File: src/rtl/pwm_capture_pkg.sv
// PWM capture shared types and default sizing.
// Imported by the capture top and its edge detector.
package pwm_capture_pkg;

  localparam int DEF_COUNT_W     = 17;
  localparam int DEF_SYNC_STAGES = 2;
  localparam int DEF_TIMEOUT     = 131071;

  typedef enum logic [1:0] {
    ARM,
    HIGH,
    LOW
  } cap_state_t;

endpackage

File: src/rtl/pwm_capture_sync_edge_det.sv
// Synchronizer for the async PWM input plus one delay flop
// giving the synchronized level and its rise/fall pulses.
module pwm_capture_sync_edge_det #(
  parameter int STAGES = 2
) (
  input  logic clk,
  input  logic reset,
  input  logic din,
  output logic level,
  output logic rise,
  output logic fall
);

  logic [STAGES-1:0] syncQ;
  logic              levelD;

  always_ff @(posedge clk or posedge reset) begin
    if (reset) begin
      syncQ  <= '0;
      levelD <= 1'b0;
    end else begin
      syncQ  <= {syncQ[STAGES-2:0], din};
      levelD <= syncQ[STAGES-1];
    end
  end

  assign level = syncQ[STAGES-1];
  assign rise  = level & ~levelD;
  assign fall  = ~level & levelD;

endmodule

File: src/rtl/pwm_capture.sv
// PWM capture: reports high time and rise-to-rise period in clk
// cycles, with a timeout report for flat or missing input.
module pwm_capture
  import pwm_capture_pkg::*;
#(
  parameter int COUNT_W     = DEF_COUNT_W,
  parameter int SYNC_STAGES = DEF_SYNC_STAGES,
  parameter int TIMEOUT     = DEF_TIMEOUT
) (
  input  logic               clk,
  input  logic               reset,
  input  logic               enable,
  input  logic               pwm_in,
  output logic [COUNT_W-1:0] duty_cnt,
  output logic [COUNT_W-1:0] period_cnt,
  output logic               meas_valid,
  output logic               timeout,
  output logic               pwm_level
);

  localparam logic [COUNT_W-1:0] TMAX = COUNT_W'(TIMEOUT);
  localparam logic [COUNT_W-1:0] ONE  = COUNT_W'(1);

  cap_state_t         state;
  logic [COUNT_W-1:0] hiCnt;
  logic [COUNT_W-1:0] perCnt;
  logic [COUNT_W-1:0] idleCnt;
  logic               level;
  logic               rise;
  logic               fall;

  function automatic logic [COUNT_W-1:0] satInc(
    input logic [COUNT_W-1:0] v
  );
    return (v == '1) ? v : v + ONE;
  endfunction

  pwm_capture_sync_edge_det #(
    .STAGES(SYNC_STAGES)
  ) uSync (
    .clk  (clk),
    .reset(reset),
    .din  (pwm_in),
    .level(level),
    .rise (rise),
    .fall (fall)
  );

  assign pwm_level = level;

  // Edges outrank the timeout test, so P == TIMEOUT is a normal report.
  always_ff @(posedge clk or posedge reset) begin
    if (reset) begin
      state      <= ARM;
      hiCnt      <= '0;
      perCnt     <= '0;
      idleCnt    <= '0;
      duty_cnt   <= '0;
      period_cnt <= '0;
      meas_valid <= 1'b0;
      timeout    <= 1'b0;
    end else begin
      meas_valid <= 1'b0;
      if (!enable) begin
        state   <= ARM;
        hiCnt   <= '0;
        perCnt  <= '0;
        idleCnt <= '0;
      end else begin
        unique case (state)
          ARM: begin
            if (rise) begin
              state   <= HIGH;
              hiCnt   <= ONE;
              perCnt  <= ONE;
              idleCnt <= '0;
            end else if (idleCnt == TMAX) begin
              duty_cnt   <= level ? TMAX : '0;
              period_cnt <= TMAX;
              timeout    <= 1'b1;
              meas_valid <= 1'b1;
              idleCnt    <= '0;
            end else begin
              idleCnt <= satInc(idleCnt);
            end
          end
          HIGH: begin
            if (fall) begin
              state  <= LOW;
              perCnt <= satInc(perCnt);
            end else if (perCnt == TMAX) begin
              duty_cnt   <= TMAX;
              period_cnt <= TMAX;
              timeout    <= 1'b1;
              meas_valid <= 1'b1;
              state      <= ARM;
              hiCnt      <= '0;
              perCnt     <= '0;
              idleCnt    <= '0;
            end else begin
              hiCnt  <= satInc(hiCnt);
              perCnt <= satInc(perCnt);
            end
          end
          LOW: begin
            if (rise) begin
              duty_cnt   <= hiCnt;
              period_cnt <= perCnt;
              timeout    <= 1'b0;
              meas_valid <= 1'b1;
              state      <= HIGH;
              hiCnt      <= ONE;
              perCnt     <= ONE;
            end else if (perCnt == TMAX) begin
              duty_cnt   <= '0;
              period_cnt <= TMAX;
              timeout    <= 1'b1;
              meas_valid <= 1'b1;
              state      <= ARM;
              hiCnt      <= '0;
              perCnt     <= '0;
              idleCnt    <= '0;
            end else begin
              perCnt <= satInc(perCnt);
            end
          end
          default: begin
            state <= ARM;
          end
        endcase
      end
    end
  end

endmodule

File: config.mk
export PLATFORM = asap7
export DESIGN_NAME = pwm_capture
export DESIGN_NICKNAME = d
export VERILOG_FILES = /design/src/rtl/pwm_capture_pkg.sv /design/src/rtl/pwm_capture_sync_edge_det.sv /design/src/rtl/pwm_capture.sv
export SDC_FILE = /design/constraint.sdc
export NUM_CORES = 1
export LEC_CHECK = 0
export ABC_CLOCK_PERIOD_IN_PS = 780
export BUFFER_PORTS_ARGS = -buffer_cell BUFx4_ASAP7_75t_R
export CAP_MARGIN = 5
export CELL_PAD_IN_SITES_DETAIL_PLACEMENT = 0
export CELL_PAD_IN_SITES_GLOBAL_PLACEMENT = 1
export CORE_AREA = 1 1 13.5 13.7
export CORNER = BC
export CTS_CLUSTER_DIAMETER = 30
export DETAILED_ROUTE_END_ITERATION = 10
export DIE_AREA = 0 0 14.5 14.7
export PLACE_DENSITY_LB_ADDON = 0.2
export RECOVER_POWER = 25
export SLEW_MARGIN = 20
export SYNTH_ARGS = -nofsm -noshare
export SYNTH_HDL_FRONTEND = slang
export SYNTH_SLANG_ARGS = --single-unit
File: constraint.sdc
# times in ps, capacitances in fF
create_clock -name clk -period 780 [get_ports clk]
set_clock_uncertainty 20 [all_clocks]
set_input_delay 39 -clock clk [delete_from_list [all_inputs] [get_ports clk]]
set_output_delay 39 -clock clk [all_outputs]
set_load 2 [all_outputs]
==> flow_summary.toml, run 1 <==
[power_and_ir_drop]
leakagePower_nw = 41.2
power_density_nw_per_um2 = 4490
power_mw = 0.359
irDropWorstVdd_mv = 1.33

[routing]
wl_m2_um = 486
ant_nets = 0
dr.pass1.iters = 4
viasPerCell = 6.58
routed_wl_um = 1160
num_vias = 4444
drt-initial-drc-count = 179
wl_m4_um = 79
wl_per_cell_um = 1.71
wl_m3_um = 564
post-route-drc-count = 0

[clock_network]
cts_sinks = 92
postCtsSetupBuffers = 0
clk_pin_slew_worst_paths_ps = 20
clkLatencyLatePin_ps = 50
clock_path_buffers = 2
cts-root-buf = "BUFx4"
cts_tree = "built"
cts_buffers = 9
ctsHtreeMaxLevel = 3

[cells_and_area]
area_growth_pct = 15.6
multi_input_comb_area_um2 = 28.9
fin_nets = 582
seqCellArea_um2 = 34.9
final_cell_count_no_fill = 675
nFillCells = 847
stdcell_area_um2 = 79.9
diodes = 0
utilization = 0.516
drive_gt1_frac = 0.261

[synthesis]
syn_inst = 454
synthDominantCellAreaShare = 0.504
yosysMostFrequentCell = "DFFASRHQNx1"
syn_area_per_cell_um2 = 0.152
yosys_register_bits = 92
yosys_most_used_dff = "DFFASRHQNx1"
yosysWarningCount = 1
synth_cell_type_count = 35
synthTopCellsByCount = "DFFASRHQNx1, INVx1, AOI22x1, OR2x2, AND3x1"
ys_seq_area_frac = 0.504
async_flop_share = 1.00
synth_area_um2 = 69.1
synthTopCellsByArea = "DFFASRHQNx1, AOI22x1, INVx1"
synth_area_leader_cell = "DFFASRHQNx1"

[critical_path]
cp_cell_sequence = "OR5x1 -> OR4x1 -> AND3x2 -> AOI211x1 -> AND5x1 -> AO21x2"
end_kind = "flop"
cpPeakStageDelay_ps = 61
crit_fanout = 29
rr_endpoint = "hiCnt[5]"
cp_top_family = "simple AND/OR/NAND/NOR gates"
arrival_ps = 364
r2r_cells = 6
worst-setup-path-type = "reg2reg"
cp-start-kind = "flop"
crit_slowest_cell = "AOI211x1"
crit_buf_inv = 0
reg2reg_from = "perCnt[11]"
cp_data_required_time_ps = 795
r2r_slack_ps = 432

[place]
dp.cells = 653
placed_area_um2 = 77.7
hpwl_um = 793
port_buffers = 40
gp_congestion = 0.535

[die]
start_util = 0.446
die-height_um = 14.7
die_x_um = 14.5
dieArea_um2 = 213
ioPinCount = 41
rows = 46
core_area_um2 = 155

[outcome]
status = "finished clean"

[sta]
max_freq_ghz = 2.87
hold_violations = 0
final_max_slew_viol_count = 0
period_share = 0.446
tightest_slew_ps = 235
tns_ps = 0
maxSlewHeadroom = 0.266
setup_viol = 0
fin_crit_ps = 348
rsz0062_at_grt = "no"

[worst_hold_path]
min_path_cells = 3
hp-class = "in2reg"
hp-start = "enable"
worstHoldEndpoint = "state[0]"

[global_routing]
grt_pass1_wl_um = 1930
grt_util_all_layers = 0.0694
grt_max_degree = 75
grt_pass1_vias = 4153
overflow = 0

[job]
drv_cap = 0
[power by group]
group          switching (mW)  internal [mW]
clock network          0.0596         0.0501
registers              0.0149          0.150
logic                  0.0419         0.0424
total                   0.116          0.243
[repair_timing]
action,CTS,global route
resized for setup,0,0
setup endpoints to repair,0,0
endpoints found under the hold margin,21,0
hold buffers,6,0
[cell families after synthesis]
family                   after synthesis  share of synthesized area
AO/OA/AOI/OAI                         99                      0.177
XOR/XNOR                              14                     0.0325
adder cells (fa/ha/maj)                1                    0.00190
buffers and inverters                 94                     0.0768
flip-flops                            92                      0.504
other                                  1                   0.000633
AND/OR/NAND/NOR                      153                      0.207
[cells in the final DEF, fill, tap and decap left out, drive strengths merged]
cell | synthesis | final
DFFASRHQN | 92 | 92
AO211 | 1 | 1
AO31 | 1 | 1
INV | 68 | 70
OA21 | 6 | 6
AO33 | 1 | 1
AOI211 | 1 | 1
NAND2 | 8 | 8
TIEHI | 1 | 92
BUF | 26 | 62
AND3 | 24 | 24
OR4 | 18 | 18
OR3 | 22 | 22
AOI22 | 33 | 33
AO21 | 25 | 25
NOR3 | 1 | 1
AO221 | 1 | 1
OR5 | 7 | 7
MAJ | 1 | 1
OR2 | 27 | 27
NOR2 | 11 | 11
AND5 | 7 | 7
OA211 | 6 | 6
OAI21 | 19 | 19
AND2 | 17 | 17
XNOR2 | 2 | 2
AOI21 | 5 | 5
AND4 | 11 | 11
XOR2 | 12 | 12
[layer usage]
metal,vias up,share of wire,global-route usage
M1,1720,-,-
M2,2516,0.42,0.161
M3,172,0.49,0.137
M4,34,0.068,0.0220
M5,2,0.022,0.0201
M6,0,0,0
M7,-,0,0
[per-stage QoR]
| step | hold WS [ps] | setup WS, ps |
|---|---|---|
| 2_1_floorplan | 9.03 | 503 |
| 3_3_place_gp | 12.1 | 443 |
| 3_5_place_dp | 12.4 | 440 |
| 4_1_cts | 3.76 | 435 |
| 5_1_grt | 3.55 | 425 |
| 6_report | 5.75 | 432 |
[area by class of cell]
cell class / instances / share of cell area
tap: 92 / 0.0336
clock inverter: 2 / 0.00255
sequential: 92 / 0.436
multi-input combinational: 267 / 0.362
inverter: 68 / 0.0372
clock buffer: 14 / 0.0199
timing repair buffer: 48 / 0.0585
tie: 92 / 0.0503
[worst register-to-register path: stages (launching register included)]
cell	delay [ps]
DFFASRHQNx1	60
OR5x1	44
OR4x1	48
AND3x2	48
AOI211x1	62
AND5x1	40
AO21x2	13
[registers in the layout, indices dropped and copies added (netlist names)]
signal and count:
duty_cnt 17, uSync.syncQ 2, state 2, timeout 1
period_cnt 17, hiCnt 17, idleCnt 17, uSync.levelD 1
meas_valid 1, perCnt 17
[how the worst max path moves through the flow]
stage               cells past startpoint     endpoint       start
CTS                                     6     hiCnt[5]  perCnt[11]
finish                                  6     hiCnt[5]  perCnt[11]
floorplan                               9  idleCnt[13]  perCnt[11]
global placement                        6     hiCnt[5]  perCnt[11]
detailed placement                      6     hiCnt[5]  perCnt[11]
global route                            6     hiCnt[5]  perCnt[11]
No activity file was read; power rests on OpenSTA's default activity.
==> inputs of run 2 (changes only) <==
ABC_CLOCK_PERIOD_IN_PS = 280   (was 780)
clock period = 280 ps   (was 780 ps; I/O delays follow)
==> run 2 against run 1 <==
Net effect: fmax is 27% higher; wire length is 11% higher; design area is 5.2% higher; power grew to 2.9 times the previous value; sequential share of layout area is 2.1 points lower; hold slack better by 2.3 ps; via count is 6.0% higher; first-iteration DRC count is 69% lower; register-to-register slack worse by 430 ps; critical path type unchanged; largest power group unchanged.
==> flow_summary.toml, run 2 (synthesized netlist as in run 1, its figures left out) <==
[global_routing]
grt_util_all_layers = 0.0758
grt_pass1_wl_um = 2080
grt_pass1_vias = 4415
grt_max_degree = 34
overflow = 0

[cells_and_area]
drive_gt1_frac = 0.314
multi_input_comb_area_um2 = 28.9
nFillCells = 847
area_growth_pct = 21.6
seqCellArea_um2 = 34.9
diodes = 0
final_cell_count_no_fill = 719
final_cell_mix = "DFFASRHQNx1, TIEHIx1, INVx1"
utilization = 0.543
fin_nets = 626

[sta]
fin_crit_ps = 274
maxSlewHeadroom = 0.366
max_freq_ghz = 3.64
rsz0062_at_grt = "no"
setup_viol = 0
hold_violations = 0
final_max_slew_viol_count = 0
tns_ps = 0
tightest_slew_ps = 203
period_share = 0.980

[die]
core_area_um2 = 155
dieArea_um2 = 213
ioPinCount = 41
die_x_um = 14.5
rows = 46
start_util = 0.446
die-height_um = 14.7

[critical_path]
cp_data_required_time_ps = 295
crit_buf_inv = 1
cpPeakStageDelay_ps = 49
end_kind = "flop"
cp_top_family = "simple AND/OR/NAND/NOR gates"
crit_fanout = 30
crit_slowest_cell = "DFFASRHQNx1"
cp_cell_sequence = "OR5x1 -> OR4x1 -> OAI21x1 -> AND4x1 -> NAND2x1 -> BUFx6f -> AOI22x1"
arrival_ps = 290
worst-setup-path-type = "reg2reg"
cp-start-kind = "flop"

[clock_network]
clkLatencyLatePin_ps = 49
cts-root-buf = "BUFx4"
clk_pin_slew_worst_paths_ps = 19
cts_buffers = 9
clock_path_buffers = 2
cts_sinks = 92
ctsHtreeMaxLevel = 3
cts_tree = "built"

[routing]
drt-initial-drc-count = 56
num_vias = 4710
dr.pass1.iters = 3
wl_per_cell_um = 1.78
post-route-drc-count = 0
routed_wl_um = 1280
ant_nets = 0
viasPerCell = 6.55

[power_and_ir_drop]
power_mw = 1.03
irDropWorstVdd_mv = 3.11
leakagePower_nw = 46.8
power_density_nw_per_um2 = 12300

[outcome]
status = "finished clean"

[place]
gp_congestion = 0.546
port_buffers = 40
dp.cells = 688
hpwl_um = 894

[job]
drv_cap = 0

[worst_hold_path]
hp-class = "in2reg"
run 2: cell count changes in the layout (fill, tap and decap cells not counted), sizes merged:
cell,before,now
BUF,62,106
run 2: metrics by stage:
| stage | area, um2 | hold WS (ps) | setup WS, ps |
|---|---|---|---|
| finish | 84.1 | 8.01 | 5.53 |
| global route | 84.1 | 5.05 | 0.208 |
| CTS | 84.0 | 5.07 | 0.738 |
| detailed placement | 81.2 | 0.275 | 4.81 |
| global placement | 81.2 | 0.254 | 6.85 |
| floorplan | 73.1 | -16.0 | 3.42 |
run 2: path summary, 6_finish.rpt:
check	from	end	slack, ps	depth (start not counted)
setup / recovery	idleCnt[9]	period_cnt[11]	6	7
hold / removal	pwm_in	uSync.syncQ[0]	8	6
setup reg to reg	idleCnt[9]	period_cnt[11]	6	7
hold reg to reg	uSync.syncQ[0]	uSync.syncQ[1]	12	1
max in group asynchronous	reset	idleCnt[9]	94	6
min in group asynchronous	reset	perCnt[11]	36	5
run 2: worst register-to-register path, stage delays in order (launching register included):
cell	delay, ps
DFFASRHQNx1	49
OR5x1	39
OR4x1	37
OAI21x1	13
AND4x1	30
NAND2x1	12
BUFx6f	25
AOI22x1	35
run 2: layer usage:
metal | routed length [um] | track usage | vias to the layer above
M7 | 0 | 0 | -
M6 | 0 | 0 | 0
M5 | 30 | 0.0224 | 0
M4 | 80 | 0.0220 | 27
M3 | 656 | 0.156 | 201
M2 | 512 | 0.170 | 2674
M1 | - | - | 1808
run 2: cell type report:
type                    instances  area share
flip-flops and latches         92       0.415
multi-input cells             267       0.344
repair buffers                 92       0.104
tie cells                      92      0.0479
inverters                      68      0.0354
well taps                      92      0.0319
clock buffers                  14      0.0203
clock inverters                 2     0.00208
run 2: where the power goes:
part / internal (mW) / switching [mW] / leakage [nW]
Sequential: 0.418 / 0.0376 / 10.2
Clock: 0.155 / 0.166 / 1.51
Combinational: 0.129 / 0.124 / 35.1
Total: 0.702 / 0.329 / 46.8
run 2: timing repair:
action                                  CTS  global route
endpoints found under the hold margin    44             0
setup buffers                             0             2
endpoints found under the setup margin    0            18
hold buffers                             13             0
gates resized for setup                   0             1
==> inputs of run 3 (changes only) <==
CTS_CLUSTER_SIZE = 16   (was not set)
RECOVER_POWER = 100   (was 25)
==> run 3 against run 2 <==
Net effect: critical path depth is the same; largest power group unchanged; hold slack worse by 0.078 ps; sequential power about the same; core utilization down 0.16 points; sequential share of layout area rose by 0.12 points; worst setup slack lost 0.14 ps; combinational power about the same.
==> flow_summary.toml, run 3 (synthesized netlist as in run 1, its figures left out) <==
[outcome]
status = "finished clean"

[critical_path]
rr_endpoint = "period_cnt[11]"
r2r_cells = 7
crit_slowest_cell = "DFFASRHQNx1"
reg2reg_from = "idleCnt[9]"
cp_data_required_time_ps = 295
cp_top_family = "simple AND/OR/NAND/NOR gates"
cpPeakStageDelay_ps = 49
r2r_slack_ps = 5
cp-start-kind = "flop"
worst-setup-path-type = "reg2reg"
cp_cell_sequence = "OR5x1 -> OR4x1 -> OAI21x1 -> AND4x1 -> NAND2x1 -> BUFx6f -> AOI22x1"
end_kind = "flop"
crit_fanout = 30
arrival_ps = 290
crit_buf_inv = 1

[worst_hold_path]
hp-class = "in2reg"
min_path_cells = 6
worstHoldEndpoint = "uSync.syncQ[0]"
hp-start = "pwm_in"

[cells_and_area]
utilization = 0.541
diodes = 0
area_growth_pct = 21.3
drive_gt1_frac = 0.313
nFillCells = 851
multi_input_comb_area_um2 = 28.9
final_cell_count_no_fill = 719
fin_nets = 626
stdcell_area_um2 = 83.8
final_cell_mix = "DFFASRHQNx1, TIEHIx1, INVx1"
seqCellArea_um2 = 34.9

[clock_network]
cts_tree = "built"
ctsHtreeMaxLevel = 3
cts_buffers = 9
clk_pin_slew_worst_paths_ps = 19
clock_path_buffers = 2
clkLatencyLatePin_ps = 49
cts-root-buf = "BUFx4"
cts_sinks = 92

[power_and_ir_drop]
power_density_nw_per_um2 = 12300
leakagePower_nw = 46.4
power_mw = 1.03
irDropWorstVdd_mv = 3.07

[global_routing]
grt_util_all_layers = 0.0758
overflow = 0
grt_pass1_wl_um = 2080
grt_max_degree = 34
grt_pass1_vias = 4415

[die]
die-height_um = 14.7
die_x_um = 14.5
rows = 46
core_area_um2 = 155
dieArea_um2 = 213
ioPinCount = 41
start_util = 0.446

[place]
placed_area_um2 = 81.2
gp_congestion = 0.546
dp.cells = 688
port_buffers = 40
post-place-ws_ps = 4.81
hpwl_um = 894

[routing]
drt-initial-drc-count = 66
ant_nets = 0
num_vias = 4672
post-route-drc-count = 0
dr.pass1.iters = 4
routed_wl_um = 1280
wl_per_cell_um = 1.78
viasPerCell = 6.50

[sta]
tns_ps = 0
rsz0062_at_grt = "no"
tightest_slew_ps = 198
max_freq_ghz = 3.64
fin_hold_ws_ps = 7.93
period_share = 0.981
fin_crit_ps = 275
setup_viol = 0
final_max_slew_viol_count = 0
timing.final.ws_setup_ps = 5.39
maxSlewHeadroom = 0.381
hold_violations = 0

[job]
drv_cap = 0
## run 3: worst reg2reg max path: cells and delay by family (launching register included)
family	cells	stage delay (ps)
flops	1	49
buf+inv	1	25
simple gates	4	119
compound gates	2	48
## run 3: how the worst max path moves through the flow
| stage | startpoint | to | slack (ps) | depth (start not counted) |
|---|---|---|---|---|
| after CTS | perCnt[12] | idleCnt[2] | 0.7 | 6 |
| after detailed placement | perCnt[12] | idleCnt[2] | 5 | 6 |
| after floorplan | perCnt[11] | idleCnt[13] | 3 | 9 |
| after global routing | idleCnt[8] | period_cnt[13] | 0.2 | 7 |
| final | idleCnt[9] | period_cnt[11] | 5 | 7 |
| after global placement | perCnt[12] | idleCnt[7] | 7 | 6 |
## run 3: cell type report
class / count / area share
Clock buffer: 14 / 0.0203
Clock inverter: 2 / 0.00209
Inverter: 68 / 0.0355
Multi-Input combinational cell: 267 / 0.345
Sequential cell: 92 / 0.416
Tap cell: 92 / 0.0320
Tie cell: 92 / 0.0480
Timing Repair Buffer: 92 / 0.101
## run 3: metal layers
layer	up-vias	global-route usage	wire [um]
M1	1808	-	-
M2	2632	0.170	510
M3	205	0.156	659
M4	27	0.0220	81
M5	0	0.0224	30
M6	0	0	0
M7	-	0	0
## run 3: report_power, final
part	switching [mW]	leakage [nW]	internal, mW
combinational	0.124	34.7	0.127
sequential	0.0377	10.2	0.418
clock	0.166	1.51	0.155
total	0.328	46.4	0.700
## run 3: timing repair
item / CTS / global route
setup buffers: 0 / 2
hold endpoints to repair: 44 / 0
setup endpoints to repair: 0 / 18
hold buffers: 13 / 0
resized for setup: 0 / 1
